The PDK used here is IHP SG13G2 with a modified .lib file: the timing, capacitance and power values were changed, while the .lef, .gds and wire RC files are unchanged. All results below are for the modified .lib, and differ from what the original PDK gives.

### src/rtl/cpu_types_pkg.sv
// cpu_types_pkg: shared processor types.
//   word_t       32-bit machine word
//   ramstate_t   RAM handshake status reported by the RAM model
//   arb_state_t  memory_arbiter FSM state
package cpu_types_pkg;

  typedef logic [31:0] word_t;

  typedef enum logic [1:0] {
    FREE   = 2'd0,
    BUSY   = 2'd1,
    ACCESS = 2'd2,
    ERROR  = 2'd3
  } ramstate_t;

  typedef enum logic [1:0] {
    ARB_IDLE = 2'd0,
    ARB_IGNT = 2'd1,
    ARB_DGNT = 2'd2
  } arb_state_t;

endpackage

### src/rtl/memory_arbiter.sv
// memory_arbiter: shares the single-ported unified RAM between instruction
// fetch and data access. One requester is granted at a time and the grant is
// held until the RAM reports ACCESS. Data wins ties, but after STARVE_LIMIT
// consecutive data grants with a fetch pending the fetch is served.
// Ports:
//   CLK, RST          clock, asynchronous active-high reset
//   halt              datapath halted; blocks new instruction grants
//   iREN/iaddr        instruction read request; iwait/iload response
//   dREN/dWEN/daddr/dstore  data request; dwait/dload response
//   ramREN/ramWEN/ramaddr/ramstore  RAM request; ramload/ramstate response
//   busy              high whenever a grant is active
module memory_arbiter
  import cpu_types_pkg::*;
#(
  parameter int STARVE_LIMIT = 4
) (
  input  logic        CLK,
  input  logic        RST,
  input  logic        halt,
  input  logic        iREN,
  input  logic [31:0] iaddr,
  output logic        iwait,
  output logic [31:0] iload,
  input  logic        dREN,
  input  logic        dWEN,
  input  logic [31:0] daddr,
  input  logic [31:0] dstore,
  output logic        dwait,
  output logic [31:0] dload,
  output logic        ramREN,
  output logic        ramWEN,
  output logic [31:0] ramaddr,
  output logic [31:0] ramstore,
  input  logic [31:0] ramload,
  input  logic [1:0]  ramstate,
  output logic        busy
);

  localparam logic [2:0] LIM = 3'(STARVE_LIMIT);

  arb_state_t state;
  logic [2:0] starve;
  logic       retry;   // one-cycle strobe gap after a RAM ERROR

  logic dreq, ireq;
  assign dreq = dREN | dWEN;
  assign ireq = iREN & ~halt;

  // Byte-offset bits are dropped by the word alignment.
  logic unused_addr_bits;
  assign unused_addr_bits = ^{iaddr[1:0], daddr[1:0]};

  always_ff @(posedge CLK or posedge RST) begin
    if (RST) begin
      state  <= ARB_IDLE;
      starve <= '0;
      retry  <= 1'b0;
    end else begin
      case (state)
        ARB_IDLE: begin
          retry <= 1'b0;
          if (dreq && (!ireq || starve < LIM)) begin
            state <= ARB_DGNT;
            if (!ireq)             starve <= '0;
            else if (starve < LIM) starve <= starve + 3'd1;
          end else if (ireq) begin
            state  <= ARB_IGNT;
            starve <= '0;
          end
        end
        ARB_DGNT: begin
          if (!dreq || ramstate == ACCESS) begin
            state <= ARB_IDLE;
            retry <= 1'b0;
          end else begin
            retry <= (ramstate == ERROR);
          end
        end
        // Uses iREN rather than ireq so a fetch in flight survives halt.
        ARB_IGNT: begin
          if (!iREN || ramstate == ACCESS) begin
            state <= ARB_IDLE;
            retry <= 1'b0;
          end else begin
            retry <= (ramstate == ERROR);
          end
        end
        default: begin
          state <= ARB_IDLE;
          retry <= 1'b0;
        end
      endcase
    end
  end

  // Grant-state outputs follow the live request inputs, so a withdrawn
  // request drops the strobes in the same cycle.
  always_comb begin
    ramREN   = 1'b0;
    ramWEN   = 1'b0;
    ramaddr  = '0;
    ramstore = '0;
    iwait    = 1'b1;
    dwait    = 1'b1;
    iload    = '0;
    dload    = '0;
    case (state)
      ARB_DGNT: begin
        dload = ramload;
        if (!retry) begin
          ramWEN   = dWEN;
          ramREN   = dREN & ~dWEN;
          ramaddr  = {daddr[31:2], 2'b00};
          ramstore = dstore;
        end
        if (dreq && ramstate == ACCESS) dwait = 1'b0;
      end
      ARB_IGNT: begin
        iload = ramload;
        if (!retry && iREN) begin
          ramREN  = 1'b1;
          ramaddr = {iaddr[31:2], 2'b00};
        end
        if (iREN && ramstate == ACCESS) iwait = 1'b0;
      end
      default: ;
    endcase
  end

  assign busy = (state != ARB_IDLE);

endmodule
### config.mk
export PLATFORM = ihp-sg13g2
export DESIGN_NAME = memory_arbiter
export DESIGN_NICKNAME = d
export VERILOG_FILES = /design/src/rtl/cpu_types_pkg.sv /design/src/rtl/memory_arbiter.sv
export SDC_FILE = /design/constraint.sdc
export NUM_CORES = 1
export LEC_CHECK = 0
export BUFFER_PORTS_ARGS = -buffer_cell sg13g2_buf_2
export CORE_MARGIN = 20
export CORE_UTILIZATION = 30
export CTS_BUF_LIST = sg13g2_buf_16
export DETAILED_ROUTE_END_ITERATION = 16
export GPL_ROUTABILITY_DRIVEN = 0
export LIB_FILES = /design/modified/sg13g2_stdcell_typ_1p20V_25C.lib
export PLACE_DENSITY = 0.86
export SYNTH_ARGS = -nofsm -noshare
export SYNTH_HDL_FRONTEND = slang
export SYNTH_SLANG_ARGS = --single-unit
### constraint.sdc
create_clock -name CLK -period 0.9 [get_ports CLK]
set_input_delay 0.18 -clock CLK [delete_from_list [all_inputs] [get_ports CLK]]
set_output_delay 0.18 -clock CLK [all_outputs]
set_load 0.02 [all_outputs]
### ihp-sg13g2_excerpts/config.mk
# Some lines of ihp-sg13g2/config.mk
# The design's config.mk overrides what is set with ?=.
export DONT_USE_CELLS += \
sg13g2_lgcp_1 \
sg13g2_sighold \
sg13g2_slgcp_1 \
sg13g2_dfrbp_2
export IO_PLACER_V ?= Metal2
export IO_PLACER_H ?= Metal3
export CORE_MARGIN ?= 17.5
export PLACE_DENSITY ?= 0.65
export MIN_ROUTING_LAYER    ?= Metal2
export MAX_ROUTING_LAYER    ?= Metal5
### ihp-sg13g2_excerpts/tech.lef
# Some lines of ihp-sg13g2/lef/sg13g2_tech.lef
LAYER Metal1
  TYPE ROUTING ;
  DIRECTION HORIZONTAL ;
  PITCH 0.42 ;
  WIDTH 0.16 ;
END Metal1
LAYER Metal2
  TYPE ROUTING ;
  DIRECTION VERTICAL ;
  PITCH 0.48 ;
  WIDTH 0.20 ;
END Metal2
LAYER Metal3
  TYPE ROUTING ;
  DIRECTION HORIZONTAL ;
  PITCH 0.42 ;
  WIDTH 0.20 ;
END Metal3
LAYER Metal4
  TYPE ROUTING ;
  DIRECTION VERTICAL ;
  PITCH 0.48 ;
  WIDTH 0.20 ;
END Metal4
LAYER Metal5
  TYPE ROUTING ;
  DIRECTION HORIZONTAL ;
  PITCH 0.42 ;
  WIDTH 0.20 ;
END Metal5
# Some lines of ihp-sg13g2/lef/sg13g2_stdcell.lef
SITE CoreSite
  CLASS CORE ;
  SIZE 0.48 BY 3.78 ;
END CoreSite
### ihp-sg13g2_excerpts/setRC.tcl
# Some lines of ihp-sg13g2/setRC.tcl
# Resistance in kohm and capacitance in pF, per um of wire. Final timing uses extracted values instead.
set_layer_rc -layer Metal2 -resistance 2.53519E-03 -capacitance 1.69121E-04
set_layer_rc -layer Metal3 -resistance 1.54329E-03 -capacitance 1.82832E-04
set_layer_rc -layer Metal4 -resistance 6.31424E-04 -capacitance 1.66454E-04
set_layer_rc -layer Metal5 -resistance 6.84051E-04 -capacitance 8.57431E-05
set_wire_rc -signal -resistance 2.07259E-03 -capacitance 1.73072E-04
set_wire_rc -clock -resistance 2.48603E-03 -capacitance 1.44812E-04
### ihp-sg13g2_excerpts/modified/cells.lib
/* Modified .lib (not the original IHP SG13G2 values) */
/* Excerpt of the modified library that the flow read. Cells: for some kinds of gate, the type with
   the most total area after synthesis (run 1). It also covers part of the worst setup path after
   synthesis (run 1). Delay tables are given for some arcs of that path, cut to the rows and columns
   near its slews and loads. Where several tables fit an arc's edges, the slowest sets its delay;
   tables that set no delay on this path are left out. Further tables are examples, with their first
   few index points only. Everything else is left out. */
/* /design/modified/sg13g2_stdcell_typ_1p20V_25C.lib (modified) */
library (sg13g2_stdcell_typ_1p20V_25C) {
  delay_model : table_lookup;
  capacitive_load_unit (1,pf);
  leakage_power_unit : "1pW";
  time_unit : "1ns";
  voltage_unit : "1V";
  nom_voltage : 1.2;
  power_lut_template (POWER_7x7ds1) {
    variable_1 : input_transition_time;
    variable_2 : total_output_net_capacitance;
  }
  lu_table_template (TIMING_DELAY_7x7ds1) {
    variable_1 : input_net_transition;
    variable_2 : total_output_net_capacitance;
  }
  power_lut_template (passive_POWER_7x1ds1) {
    variable_1 : input_transition_time;
  }
  cell (sg13g2_a21o_1) {
    area : 12.7008;
    cell_leakage_power : 300.762;
    pin (X) {
      direction : "output";
      function : "((A1*A2)+B1)";
      max_capacitance : 0.3;
      timing () {
        related_pin : "A2";
        timing_sense : positive_unate;
        timing_type : combinational;
        when : "!B1";
        cell_rise (TIMING_DELAY_7x7ds1) {
          index_1 ("0.0186, 0.0966");
          index_2 ("0.001, 0.0234, 0.039");
          values ( \
            "0.0821502, 0.15062, 0.193208", \
            "0.114374, 0.183254, 0.225839" \
          );
        }
      }
      internal_power () {
        related_pin : "B1";
        rise_power (POWER_7x7ds1) {
          index_1 ("0.0186, 0.0966, 0.174");
          index_2 ("0.001, 0.0234");
          values ( \
            "0.00607979, 0.0064846", \
            "0.00573345, 0.00607701", \
            "0.00574034, 0.00596914" \
          );
        }
      }
    }
    pin (A1) {
      direction : "input";
      capacitance : 0.0032611;
      rise_capacitance : 0.00325198;
      fall_capacitance : 0.00327023;
    }
    pin (A2) {
      direction : "input";
      capacitance : 0.00336881;
      rise_capacitance : 0.00342167;
      fall_capacitance : 0.00331594;
    }
    pin (B1) {
      direction : "input";
      capacitance : 0.00315796;
      rise_capacitance : 0.00323515;
      fall_capacitance : 0.00308077;
    }
  }
  cell (sg13g2_and2_1) {
    area : 9.072;
    cell_leakage_power : 282.101;
    pin (X) {
      direction : "output";
      function : "(A*B)";
      max_capacitance : 0.3;
      timing () {
        related_pin : "A";
        timing_sense : positive_unate;
        timing_type : combinational;
        cell_rise (TIMING_DELAY_7x7ds1) {
          index_1 ("0.0186, 0.0966, 0.174");
          index_2 ("0.001, 0.0234, 0.039");
          values ( \
            "0.051712, 0.105364, 0.139452", \
            "0.07682, 0.131231, 0.16526", \
            "0.0932966, 0.148352, 0.182557" \
          );
        }
      }
      internal_power () {
        related_pin : "B";
        rise_power (POWER_7x7ds1) {
          index_1 ("0.0186, 0.0966");
          index_2 ("0.001, 0.0234");
          values ( \
            "0.00945607, 0.0099431", \
            "0.00915774, 0.00959372" \
          );
        }
      }
    }
    pin (A) {
      direction : "input";
      capacitance : 0.00226288;
      rise_capacitance : 0.00226449;
      fall_capacitance : 0.00226126;
    }
    pin (B) {
      direction : "input";
      capacitance : 0.00225715;
      rise_capacitance : 0.00230465;
      fall_capacitance : 0.00220964;
    }
  }
  cell (sg13g2_buf_1) {
    area : 7.2576;
    cell_leakage_power : 182.023;
    pin (X) {
      direction : "output";
      function : "A";
      max_capacitance : 0.3;
    }
    pin (A) {
      direction : "input";
      capacitance : 0.00199178;
      rise_capacitance : 0.0020176;
      fall_capacitance : 0.00196596;
    }
  }
  cell (sg13g2_buf_2) {
    area : 9.072;
    pin (X) {
      direction : "output";
      function : "A";
      max_capacitance : 0.6;
      timing () {
        related_pin : "A";
        timing_sense : positive_unate;
        timing_type : combinational;
        cell_rise (TIMING_DELAY_7x7ds1) {
          index_1 ("0.0186, 0.0966");
          index_2 ("0.001, 0.0468, 0.078");
          values ( \
            "0.0392478, 0.0883414, 0.118977", \
            "0.0654559, 0.115306, 0.145908" \
          );
        }
      }
    }
    pin (A) {
      direction : "input";
      capacitance : 0.00230495;
      rise_capacitance : 0.00234344;
      fall_capacitance : 0.00226646;
    }
  }
  cell (sg13g2_buf_8) {
    area : 23.5872;
    pin (X) {
      direction : "output";
      function : "A";
      max_capacitance : 2.4;
      timing () {
        related_pin : "A";
        timing_sense : positive_unate;
        timing_type : combinational;
        cell_rise (TIMING_DELAY_7x7ds1) {
          index_1 ("0.0186, 0.0966");
          index_2 ("0.001, 0.1872");
          values ( \
            "0.0391093, 0.0900977", \
            "0.0655749, 0.117387" \
          );
        }
      }
    }
    pin (A) {
      direction : "input";
      capacitance : 0.00753789;
      rise_capacitance : 0.00766379;
      fall_capacitance : 0.00741199;
    }
  }
  cell (sg13g2_dfrbpq_1) {
    area : 48.9888;
    cell_leakage_power : 903.613;
    pin (Q) {
      direction : "output";
      function : "IQ";
      max_capacitance : 0.3;
      timing () {
        related_pin : "CLK";
        timing_sense : non_unate;
        timing_type : rising_edge;
        cell_rise (TIMING_DELAY_7x7ds1) {
          index_1 ("0.0186, 0.0966");
          index_2 ("0.001, 0.0234");
          values ( \
            "0.107855, 0.152874", \
            "0.133779, 0.179194" \
          );
        }
      }
    }
    pin (CLK) {
      direction : "input";
      capacitance : 0.00249271;
      rise_capacitance : 0.00267242;
      fall_capacitance : 0.00228306;
      internal_power () {
        rise_power (passive_POWER_7x1ds1) {
          index_1 ("0.0186, 0.0966");
          values ( \
            "0.00762229, 0.00735574" \
          );
        }
      }
    }
    pin (D) {
      direction : "input";
      capacitance : 0.00127766;
      rise_capacitance : 0.00126858;
      fall_capacitance : 0.00128675;
    }
    pin (RESET_B) {
      direction : "input";
      capacitance : 0.00457799;
      rise_capacitance : 0.00458693;
      fall_capacitance : 0.00457054;
    }
    ff (IQ,IQN) {
      clear : "RESET_B'";
      clocked_on : "CLK";
      next_state : "D";
    }
  }
  cell (sg13g2_inv_1) {
    area : 5.4432;
    cell_leakage_power : 122.856;
    pin (Y) {
      direction : "output";
      function : "!(A)";
      max_capacitance : 0.3;
      timing () {
        related_pin : "A";
        timing_sense : negative_unate;
        timing_type : combinational;
        cell_rise (TIMING_DELAY_7x7ds1) {
          index_1 ("0.0186, 0.0966, 0.174");
          index_2 ("0.001, 0.0234");
          values ( \
            "0.0156292, 0.0645216", \
            "0.0302734, 0.096808", \
            "0.0375891, 0.122383" \
          );
        }
      }
    }
    pin (A) {
      direction : "input";
      capacitance : 0.00332624;
      rise_capacitance : 0.00338627;
      fall_capacitance : 0.00326622;
    }
  }
  cell (sg13g2_nand2_1) {
    area : 7.2576;
    cell_leakage_power : 108.869;
    pin (Y) {
      direction : "output";
      function : "!(A*B)";
      max_capacitance : 0.3;
      timing () {
        related_pin : "A";
        timing_sense : negative_unate;
        timing_type : combinational;
        cell_rise (TIMING_DELAY_7x7ds1) {
          index_1 ("0.0186, 0.0966");
          index_2 ("0.001, 0.0234, 0.039");
          values ( \
            "0.0184016, 0.0703568, 0.105378", \
            "0.0354015, 0.104906, 0.141176" \
          );
        }
      }
    }
    pin (A) {
      direction : "input";
      capacitance : 0.00253962;
      rise_capacitance : 0.00257632;
      fall_capacitance : 0.00250291;
    }
    pin (B) {
      direction : "input";
      capacitance : 0.00262075;
      rise_capacitance : 0.00272451;
      fall_capacitance : 0.00251698;
    }
  }
  cell (sg13g2_nor2_1) {
    area : 7.2576;
    cell_leakage_power : 113.605;
    pin (Y) {
      direction : "output";
      function : "!(A+B)";
      max_capacitance : 0.3;
    }
    pin (A) {
      direction : "input";
      capacitance : 0.00374004;
      rise_capacitance : 0.00370498;
      fall_capacitance : 0.00377509;
    }
    pin (B) {
      direction : "input";
      capacitance : 0.00359044;
      rise_capacitance : 0.00368111;
      fall_capacitance : 0.00349977;
    }
  }
  cell (sg13g2_nor2b_1) {
    area : 9.072;
    pin (Y) {
      direction : "output";
      function : "!(A+!B_N)";
      max_capacitance : 0.3;
      timing () {
        related_pin : "B_N";
        timing_sense : positive_unate;
        timing_type : combinational;
        cell_rise (TIMING_DELAY_7x7ds1) {
          index_1 ("0.0186, 0.0966");
          index_2 ("0.001, 0.0234, 0.039");
          values ( \
            "0.061107, 0.172719, 0.249045", \
            "0.0896146, 0.201437, 0.277998" \
          );
        }
      }
    }
    pin (A) {
      direction : "input";
      capacitance : 0.00359588;
      rise_capacitance : 0.00368678;
      fall_capacitance : 0.00350498;
    }
    pin (B_N) {
      direction : "input";
      capacitance : 0.00278709;
      rise_capacitance : 0.00282424;
      fall_capacitance : 0.00274996;
    }
  }
  cell (sg13g2_nor2b_2) {
    area : 12.7008;
    pin (Y) {
      direction : "output";
      function : "!(A+!B_N)";
      max_capacitance : 0.6;
      timing () {
        related_pin : "B_N";
        timing_sense : positive_unate;
        timing_type : combinational;
        cell_rise (TIMING_DELAY_7x7ds1) {
          index_1 ("0.0186, 0.0966");
          index_2 ("0.001, 0.0468");
          values ( \
            "0.0667737, 0.181885", \
            "0.0990964, 0.214308" \
          );
        }
      }
    }
    pin (A) {
      direction : "input";
      capacitance : 0.00697613;
      rise_capacitance : 0.00716842;
      fall_capacitance : 0.00678386;
    }
    pin (B_N) {
      direction : "input";
      capacitance : 0.00329698;
      rise_capacitance : 0.00335177;
      fall_capacitance : 0.00324218;
    }
  }
  cell (sg13g2_o21ai_1) {
    area : 9.072;
    cell_leakage_power : 146.902;
    pin (Y) {
      direction : "output";
      function : "!((A1+A2)*B1)";
      max_capacitance : 0.3;
      timing () {
        related_pin : "A1";
        timing_sense : negative_unate;
        timing_type : combinational;
        cell_rise (TIMING_DELAY_7x7ds1) {
          index_1 ("0.0186, 0.0966");
          index_2 ("0.001, 0.0234");
          values ( \
            "0.0782046, 0.261644", \
            "0.111558, 0.299557" \
          );
        }
      }
    }
    pin (A1) {
      direction : "input";
      capacitance : 0.00300068;
      rise_capacitance : 0.00308312;
      fall_capacitance : 0.00291824;
    }
    pin (A2) {
      direction : "input";
      capacitance : 0.00297313;
      rise_capacitance : 0.00313951;
      fall_capacitance : 0.00280676;
    }
    pin (B1) {
      direction : "input";
      capacitance : 0.00285657;
      rise_capacitance : 0.00293666;
      fall_capacitance : 0.00277648;
    }
  }
  cell (sg13g2_or3_1) {
    area : 12.7008;
    cell_leakage_power : 267.011;
    pin (X) {
      direction : "output";
      function : "(A+B+C)";
      max_capacitance : 0.3;
      timing () {
        related_pin : "A";
        timing_sense : positive_unate;
        timing_type : combinational;
        cell_rise (TIMING_DELAY_7x7ds1) {
          index_1 ("0.0186, 0.0966");
          index_2 ("0.001, 0.0234");
          values ( \
            "0.0703665, 0.144095", \
            "0.114932, 0.18909" \
          );
        }
      }
    }
    pin (A) {
      direction : "input";
      capacitance : 0.0025164;
      rise_capacitance : 0.00252667;
      fall_capacitance : 0.00250615;
    }
    pin (B) {
      direction : "input";
      capacitance : 0.0024518;
      rise_capacitance : 0.00248745;
      fall_capacitance : 0.00241615;
    }
    pin (C) {
      direction : "input";
      capacitance : 0.00233099;
      rise_capacitance : 0.00242441;
      fall_capacitance : 0.00223758;
    }
  }
  cell (sg13g2_tielo) {
    area : 7.2576;
    cell_leakage_power : 80.4087;
    pin (L_LO) {
      direction : "output";
      function : "0";
    }
  }
}
(results with the modified .lib)
# ---- The excerpt's cells in the synthesized netlist (run 1)
# cell_type count area_um2
set synth_cells_by_type {}
lappend synth_cells_by_type {and2_1 127 1152.1}
lappend synth_cells_by_type {a21o_1 31 393.7}
lappend synth_cells_by_type {dfrbpq_1 6 293.9}
lappend synth_cells_by_type {buf_1 11 79.8}
lappend synth_cells_by_type {buf_8 3 70.8}
lappend synth_cells_by_type {nand2_1 7 50.8}
lappend synth_cells_by_type {buf_2 4 36.3}
lappend synth_cells_by_type {nor2_1 5 36.3}
lappend synth_cells_by_type {nor2b_1 4 36.3}
lappend synth_cells_by_type {o21ai_1 4 36.3}
lappend synth_cells_by_type {inv_1 4 21.8}
lappend synth_cells_by_type {nor2b_2 1 12.7}
lappend synth_cells_by_type {or3_1 1 12.7}
lappend synth_cells_by_type {tielo 1 7.3}
lappend synth_cells_by_type {{other types (7)} 14 136.0}
lappend synth_cells_by_type {total 223 2376.8}

# ---- Slew, load and delay along the worst setup path after synthesis (run 1)
# Ideal clock, no wire load.
dict set report synth_launch {
  kind {reg-to-output}
  launch_clk_at_ns 0.0000
}
# cell_type pins edges input_slew_ns fanout load_pF cell_delay_ns t_out_ns
set synth_arcs {}
lappend synth_arcs {dfrbpq_1 CLK->Q rise->rise 0.0000 6 0.0198 0.1394 0.1394}
lappend synth_arcs {nor2b_2 B_N->Y rise->rise 0.0617 8 0.0196 0.1314 0.2709}
lappend synth_arcs {nor2b_1 B_N->Y rise->rise 0.0866 1 0.0023 0.0926 0.3635}
lappend synth_arcs {buf_2 A->X rise->rise 0.0345 10 0.0437 0.0905 0.4540}
lappend synth_arcs {buf_8 A->X rise->rise 0.0688 10 0.0342 0.0653 0.5193}
lappend synth_arcs {a21o_1 A2->X rise->rise 0.0228 1 0.0200 0.1420 0.6613}
dict set report synth_path_end {
  t_arrival_ns 0.6613
  required_ns 0.7200
  slack_ns 0.0587
}

(results with the modified .lib)
==> results of run 1 <==
[layout make-up]
type | instances | share of cell area, %
Inverter | 4 | 0.4165
Timing Repair Buffer | 309 | 58.38
Multi-Input combinational cell | 194 | 33.32
Tie cell | 2 | 0.2563
Sequential cell | 6 | 5.223
Clock buffer | 3 | 2.403
[registers in the layout (all words and copies together) (netlist names)]
signal / flops
retry: 1
state: 2
starve: 3
[worst reg2reg max path, stage delays in order (launching register included)]
cell      delay (ns)
dfrbpq_2        0.13
nand2b_2        0.09
buf_1           0.05
buf_2           0.05
buf_1           0.04
buf_1           0.04
buf_1           0.04
buf_1           0.04
buf_1           0.04
buf_1           0.04
buf_1           0.04
buf_1           0.04
buf_1           0.04
buf_2           0.05
a21oi_2         0.04
[how the worst max path moves through the flow]
stage	startpoint	to	slack [ns]	cells past startpoint
detailed placement	iREN	ramaddr[4]	-0.006	8
global route	state[1]$_DFFE_PP0P_	ramstore[17]	-0.04	7
global placement	iREN	ramaddr[4]	0.000002	8
floorplan	state[1]$_DFFE_PP0P_	ramaddr[10]	0.06	5
finish	state[1]$_DFFE_PP0P_	ramaddr[7]	-0.008	6
CTS	state[1]$_DFFE_PP0P_	ramaddr[3]	-0.02	7
[metal layers]
metal	GRT usage (%)	vias up	wire length, um
Metal1	-	1290	-
Metal2	32.81	1274	9600
Metal3	14.95	53	6500
Metal4	0	0	273
Metal5	0	-	0
[cells by family (layout without fill, tap and decap cells)]
kind of cell	count (synthesis)	after routing	synth area share [%]
AND/OR/NAND/NOR	154	154	58.47
AO/OA/AOI/OAI	40	40	20.08
buffers and inverters	22	316	8.779
flip-flops	6	6	12.37
other	1	2	0.3053
[report_power, final]
| part | total, mW | internal [mW] | switching [mW] |
|---|---|---|---|
| registers | 0.299 | 0.281 | 0.0184 |
| clock network | 0.697 | 0.599 | 0.0974 |
| logic | 2.43 | 1.36 | 1.07 |
[synth_stat cells]
library cell | n | area, um2
and2_1 | 127 | 1152
a21o_1 | 31 | 393.7
buf_1 | 11 | 79.83
nand2_1 | 7 | 50.80
dfrbpq_1 | 6 | 293.9
nor2_1 | 5 | 36.29
a21oi_1 | 4 | 36.29
buf_2 | 4 | 36.29
inv_1 | 4 | 21.77
nor2b_1 | 4 | 36.29
o21ai_1 | 4 | 36.29
buf_8 | 3 | 70.76
nand3_1 | 3 | 27.22
nand2b_1 | 2 | 18.14
nor3_1 | 2 | 18.14
a22oi_1 | 1 | 10.85
nor2b_2 | 1 | 12.70
nor3_2 | 1 | 16.33
or2_1 | 1 | 9.072
or3_1 | 1 | 12.70
tielo | 1 | 7.258
[stage by stage]
| step | std cells | hold slack, ns |
|---|---|---|
| after floorplan | 224 | 0.2053 |
| after detailed placement | 502 | 0.2200 |
| after global placement | 502 | 0.2171 |
| after CTS | 520 | 0.2204 |
| final | 518 | 0.2213 |
| after global routing | 518 | 0.2309 |
[timing repair]
action	4_1_cts	5_1_grt
endpoints found under the setup margin	78	92
gates resized for setup	28	38
hold endpoints to repair	0	0
setup buffers	15	0
pin swaps	8	21
==> flow_summary.toml, run 1 <==
[die]
fp.coreArea_mm2 = 0.007385
io_pins = 269
rows = 22
die_area_mm2 = 0.01664
initial_core_util_pct = 32.19
die_width_um = 129.0
fp.dieH_um = 129.0
tapCellCount = 0

[finish]
nFillCells = 322
drive_gt1_share_pct = 58.49
final_common_cell = "buf_2"
finish.utilization_pct = 76.68
syn_to_final_growth_pct = 138.2
final_area_mm2 = 0.005663
n_antenna_cell = 0
nets = 656
multi_input_area_mm2 = 0.001887
regArea_um2 = 295.7
layout_common_cells = "255 x buf_2, 126 x and2_1, 34 x buf_8"

[min_path]
holdPathEnd = "starve[2]$_DFFE_PP0P_"
holdPathStages = 2
hold_class = "flip-flop to flip-flop"
worstHoldStart = "starve[2]$_DFFE_PP0P_"

[clock_network]
cts_hold_buf = 0
clk_path_buf_depth = 2
root_buffer = "buf_16"
htreeDepth = 1
cts.clk_slew.worst_paths_ns = 0.01
cts_made_buffers = 3
cts.sinks = 6
clock_latency_ns = 0.08
cts_tree = "done"

[power]
p_per_area_mw_per_mm2 = 605.4
power_leakage_nw = 288.9
total_power_mw = 3.428
max-vdd-ir-drop_mv = 8.738

[worst_setup_path]
path_cells = "nor2b_2, nor2b_2, buf_8, buf_2, a21o_1, buf_2"
cp_slowest_cell = "dfrbpq_2"
r2r_start = "state[1]$_DFFE_PP0P_"
crit_arrival_ns = 0.73
max_stage_delay_ns = 0.13
reg2reg_depth = 14
rr_endpoint = "state[0]$_DFFE_PP0P_"
cp-start-kind = "flip-flop"
critPathBufInv = 3
path_max_fanout = 8
reg2reg_slack_ns = 0.04
required_ns = 0.72
critPathKind = "flip-flop to primary output"
cp-end-kind = "primary output"
crit_family = "buffers and inverters"

[yosys]
syn-cell-area_mm2 = 0.002377
synth-seq-cells = 6
synthDistinctLibCells = 21
avgSynthCellArea_um2 = 10.66
syn_inst = 223
synth_warnings = 1
ys_seq_area_share_pct = 12.37

[sta]
hold_violations = 0
fin_skew_ns = 0.0001055
fin_crit_sh_pct = 100.9
rsz0062_at_grt = "yes"
fin_tns_setup_ns = -0.01693
slew_viol_final = 0
tightest_slew_ns = 0.1772
finalSetupViolations = 3
max_clock_freq_ghz = 1.101
fin_ws_ns = -0.008488
worst_slew_margin_rel_pct = 92.93
drv_fanout = 0
min_period_ns = 0.9085

[run]
cap_violations = 0

[grt]
antenna_found_initial = 0
grt_max_degree = 9
track_usage_pct = 11.39
grt_pass1_wl_mm = 20.07
grt_pass1_vias = 2337
grt_overflow = 0

[place]
dp_hpwl_mm = 12.84
place_area_mm2 = 0.004906
io_buffer_count = 262
dp_slack_ns = -0.006271

[detailed_routing]
vias = 2617
totalWireLength_mm = 16.38
dr.pass1.iters = 4
wl_per_cell_um = 31.61
via_per_inst = 5.052
drc = 0
drt_iter0_drc = 172
ant_nets = 0

[outcome]
failed_checks = "setup timing"
status = "finished, violations left"
(Power assumes the default switching activity.)
==> run 2, diff against run 1 <==
- CELL_PAD_IN_SITES_DETAIL_PLACEMENT: unset -> 1
- CELL_PAD_IN_SITES_GLOBAL_PLACEMENT: unset -> 2
- CORE_UTILIZATION: 30 -> 12
- PLACE_DENSITY: 0.86 -> 0.85
(results with the modified .lib)
==> run 2 against run 1 <==
Effect of this change:
- the flow still finishes with violations (setup timing)
- total power increased by 7.5%
- count of clock-buffer cells in the layout unchanged
- wire length increased by 4.6%
- die area increased by 96%
- core utilization decreased by 45 points
- worst hold slack improved by 0.0034 ns
- via count decreased by 6.6%
- register-to-register slack improved by 0.21 ns
- critical path type unchanged
- critical endpoint is now ramstore[1]
- largest cell class unchanged
- largest power group unchanged
==> flow_summary.toml, run 2 (synthesis gave the netlist of run 1 again) <==
[sta]
drv_fanout = 0
worst_slew_margin_rel_pct = 93.26
min_period_ns = 0.9052
fin_crit_sh_pct = 100.6
tightest_slew_ns = 0.1689
finalSetupViolations = 2
hold_violations = 0
slew_viol_final = 0
fin_ws_ns = -0.005228
fin_skew_ns = 0.0005482
fin_tns_setup_ns = -0.009106
rsz0062_at_grt = "yes"
max_clock_freq_ghz = 1.105

[worst_setup_path]
path_max_fanout = 8
critPathKind = "flip-flop to primary output"
cp-end-kind = "primary output"
cp-start-kind = "flip-flop"
crit_arrival_ns = 0.73
required_ns = 0.72

[clock_network]
cts.clk_slew.worst_paths_ns = 0.01
clock_latency_ns = 0.08
cts_hold_buf = 0
cts_made_buffers = 3
clk_path_buf_depth = 2
cts_tree = "done"
root_buffer = "buf_16"
htreeDepth = 1
cts.sinks = 6

[power]
p_clk_share_pct = 18.9
max-vdd-ir-drop_mv = 9.535
power.internal_mw = 2.497
seq_power_share_pct = 8.1
power_leakage_nw = 1197
power_frac_comb_pct = 73.1
p_sw_mw = 1.188
p_per_area_mw_per_mm2 = 616.5
total_power_mw = 3.687
swShare_pct = 32.23

[place]
io_buffer_count = 262
dp_cells = 506
place_area_mm2 = 0.004968
dp_hpwl_mm = 14.85

[finish]
largest_register = "starve"
final_area_mm2 = 0.005980
instances_no_fill = 513
finish.utilization_pct = 31.35
layout_common_cells = "231 x buf_2, 121 x and2_1, 56 x buf_8"
top_regs = "starve x3, state x2, retry x1"
final_common_cell = "buf_2"
largest_reg_flops = 3
drive_gt1_share_pct = 59.45
nets = 651
syn_to_final_growth_pct = 151.6
nFillCells = 1480
multi_input_area_mm2 = 0.001887
regArea_um2 = 295.7
n_antenna_cell = 0

[detailed_routing]
dr.pass1.iters = 4
drc = 0
wl_per_cell_um = 33.37
drt_iter0_drc = 110
via_per_inst = 4.762
vias = 2443
totalWireLength_mm = 17.12
ant_nets = 0

[die]
initial_core_util_pct = 12.46
tapCellCount = 0
fp.coreArea_mm2 = 0.01907
die_width_um = 180.7
fp.dieH_um = 180.7
die_area_mm2 = 0.03267
rows = 36
io_pins = 269

[outcome]
status = "finished, violations left"
failed_checks = "setup timing"

[grt]
grt_pass1_vias = 2504
grt_pass1_wl_mm = 22.63
antenna_found_initial = 0
track_usage_pct = 6.321
grt_overflow = 0
grt_max_degree = 9

[run]
cap_violations = 0

[min_path]
hold_class = "primary input to flip-flop"
==> run 2: cell count changes in the layout (fill, tap and decap cells not counted), sizes merged <==
| cell | change |
|---|---|
| buf | -5 |
==> run 2: metal layers <==
metal	GRT usage [%]	routed length, um
Metal2	16.87	10130
Metal3	9.312	6853
Metal4	0	137
Metal5	0	0
==> run 2: stage by stage <==
stage / worst slack (ns) / hold WS (ns)
finish: -0.005228 / 0.2247
detailed placement: -0.02320 / 0.2313
floorplan: 0.05870 / 0.2053
CTS: -0.01066 / 0.2188
global placement: 0.006253 / 0.2197
global route: -0.05306 / 0.2259
==> run 2: area by class of cell <==
| cell class | instances | share of cell area [%] |
|---|---|---|
| Clock buffer | 3 | 2.275 |
| Inverter | 4 | 0.3944 |
| Multi-Input combinational cell | 194 | 31.55 |
| Sequential cell | 6 | 4.945 |
| Tie cell | 2 | 0.2427 |
| Timing Repair Buffer | 304 | 60.59 |
==> run 2: worst max-delay path, cell delays in order (launching register included) <==
cell,delay (ns)
dfrbpq_2,0.12
nor2b_2,0.09
nor2b_2,0.10
buf_8,0.07
buf_16,0.05
buf_2,0.06
and2_1,0.09
buf_8,0.06
==> run 2: what timing repair did <==
action | CTS | global route
pin swaps | 19 | 43
gates resized for setup | 41 | 46
setup endpoints to repair | 71 | 75
setup buffers | 4 | 0
gates cloned | 0 | 0
==> run 2: final timing paths <==
path / from / to / slack, ns / depth (start not counted)
max: state[1]$_DFFE_PP0P_ / ramstore[1] / -0.005 / 7
min: ramstate[1] / retry$_DFF_PP0_ / 0.22 / 3
max reg2reg: state[0]$_DFFE_PP0P_ / starve[1]$_DFFE_PP0P_ / 0.25 / 6
min reg2reg: starve[2]$_DFFE_PP0P_ / starve[2]$_DFFE_PP0P_ / 0.23 / 2
max in group asynchronous: RST / starve[2]$_DFFE_PP0P_ / 0.56 / 2
min in group asynchronous: RST / state[1]$_DFFE_PP0P_ / 0.33 / 2
==> run 2: power groups by stage <==
stage / sequential, mW / combinational, mW / clock (mW)
after detailed placement: 0.296 / 1.97 / 0
after floorplan: 0.297 / 1.01 / 0
after global routing: 0.302 / 2.83 / 0.717
after global placement: 0.295 / 1.94 / 0
after CTS: 0.295 / 2.25 / 0.699
final: 0.297 / 2.69 / 0.695
==> run 3, diff against run 2 <==
- RECOVER_POWER: unset -> 50
(results with the modified .lib)
==> run 3 against run 2 <==
Effect of this change:
- the run still ends with setup timing unresolved
- worst hold slack hardly changed
- combinational power hardly changed
- global-route usage stayed put
- core utilization hardly changed
- sequential cell count stayed put
- die area stayed put
- total power hardly changed
- critical endpoint unchanged
- largest cell class unchanged
==> flow_summary.toml, run 3 (synthesis gave the netlist of run 1 again) <==
[outcome]
status = "finished, violations left"
failed_checks = "setup timing"

[detailed_routing]
drt_iter0_drc = 110
wl_per_cell_um = 33.38
dr.pass1.iters = 4
totalWireLength_mm = 17.12
metal2Wirelength_mm = 10.11
ant_nets = 0
dr_wl_metal3_mm = 6.871
dr_wl_metal4_um = 137
vias = 2443
via_per_inst = 4.762
top_layer_used = "Metal4"
drc = 0

[finish]
largest_register = "starve"
syn_to_final_growth_pct = 151.5
nFillCells = 1482
drive_gt1_share_pct = 59.06
largest_reg_flops = 3
top_regs = "starve x3, state x2, retry x1"
nets = 651
n_antenna_cell = 0
layout_common_cells = "229 x buf_2, 121 x and2_1, 56 x buf_8"
final_common_cell = "buf_2"

[power]
seq_power_share_pct = 8.1
p_sw_mw = 1.187
p_per_area_mw_per_mm2 = 616.2
power_frac_comb_pct = 73.0
power.internal_mw = 2.494
max-vdd-ir-drop_mv = 9.535
power_leakage_nw = 1197
swShare_pct = 32.24
p_clk_share_pct = 18.9

[die]
fp.coreArea_mm2 = 0.01907
die_area_mm2 = 0.03267
tapCellCount = 0
rows = 36
initial_core_util_pct = 12.46
io_pins = 269
fp.dieH_um = 180.7
die_width_um = 180.7

[place]
io_buffer_count = 262
dp_hpwl_mm = 14.85

[grt]
grt_pass1_wl_mm = 22.63
grt_overflow = 0
track_usage_pct = 6.321
grt_pass1_vias = 2504
antenna_found_initial = 0
grt_max_degree = 9

[worst_setup_path]
cp-start-kind = "flip-flop"
required_ns = 0.72
path_max_fanout = 8
critPathKind = "flip-flop to primary output"
path_cells = "nor2b_2, nor2b_2, buf_8, buf_16, buf_2, and2_1, buf_8"
cp-end-kind = "primary output"
cp_slowest_cell = "dfrbpq_2"
max_stage_delay_ns = 0.12
crit_arrival_ns = 0.73

[min_path]
hold_class = "primary input to flip-flop"

[sta]
slew_viol_final = 0
max_clock_freq_ghz = 1.105
worst_slew_margin_rel_pct = 93.26
fin_crit_sh_pct = 100.6
hold_violations = 0
tightest_slew_ns = 0.1690
min_period_ns = 0.9052
fin_ws_ns = -0.005228
rsz0062_at_grt = "yes"
drv_fanout = 0
fin_tns_setup_ns = -0.009106
hold_ws_ns = 0.2247
fin_skew_ns = 0.0005482
finalSetupViolations = 2

[run]
cap_violations = 0

[clock_network]
cts_made_buffers = 3
htreeDepth = 1
root_buffer = "buf_16"
cts_tree = "done"
clock_latency_ns = 0.08
cts.sinks = 6
clk_path_buf_depth = 2
cts.clk_slew.worst_paths_ns = 0.01
cts_hold_buf = 0
-- run 3: changes by cell type in the layout (fill, tap and decap cells not counted) --
| cell | delta |
|---|---|
| buf_1 | +2 |
| buf_2 | -2 |
-- run 3: timing repair --
item | CTS | global route
endpoints found under the hold margin | 0 | 0
setup buffers | 4 | 0
resized for setup | 41 | 46
pin swaps | 19 | 43
setup endpoints to repair | 71 | 75
-- run 3: worst max-delay path, delay by kind of cell, from the launching register on --
family	cells	cell delay (ns)
buffers and inverters	4	0.24
DFF	1	0.12
and+or+nand+nor	3	0.28
-- run 3: layout make-up --
cell class | instances | area [um2] | share of cell area [%]
Clock buffer | 3 | 136.1 | 2.277
Timing Repair Buffer | 304 | 3620 | 60.56
Tie cell | 2 | 14.52 | 0.2429
Multi-Input combinational cell | 194 | 1887 | 31.57
Sequential cell | 6 | 295.7 | 4.948
Inverter | 4 | 23.59 | 0.3947
-- run 3: final timing paths --
check / startpoint / end / slack [ns] / depth (start not counted)
worst max-delay path: state[1]$_DFFE_PP0P_ / ramstore[1] / -0.005 / 7
worst min-delay path: ramstate[1] / retry$_DFF_PP0_ / 0.22 / 3
worst max register to register: state[0]$_DFFE_PP0P_ / starve[1]$_DFFE_PP0P_ / 0.25 / 6
worst min register to register: starve[2]$_DFFE_PP0P_ / starve[2]$_DFFE_PP0P_ / 0.23 / 2
max in group asynchronous: RST / starve[2]$_DFFE_PP0P_ / 0.56 / 2
min in group asynchronous: RST / state[1]$_DFFE_PP0P_ / 0.33 / 2
-- run 3: layer usage --
metal | up-vias | track usage (%)
Metal3 | 22 | 9.312
Metal2 | 1133 | 16.87
Metal4 | 0 | 0
Metal1 | 1288 | -
Metal5 | - | 0
-- run 3: power groups by stage --
stage               Clock [mW]  Sequential (mW)  Combinational, mW
finish                   0.695            0.298               2.69
global route             0.717            0.302               2.83
CTS                      0.699            0.295               2.25
detailed placement           0            0.296               1.97
global placement             0            0.295               1.94
floorplan                    0            0.297               1.01
-- run 3: stage by stage --
step / power, mW / utilization, % / instance area [um2] / worst slack (ns) / instances
2_1_floorplan: 1.304 / - / 2384 / 0.05870 / 224
3_3_place_gp: 2.234 / 26.05 / 4968 / 0.006253 / 506
3_5_place_dp: 2.271 / 26.05 / 4968 / -0.02320 / 506
4_1_cts: 3.245 / 28.59 / 5452 / -0.01066 / 513
5_1_grt: 3.849 / 31.34 / 5977 / -0.05306 / 513
6_report: 3.683 / 31.34 / 5977 / -0.005228 / 513
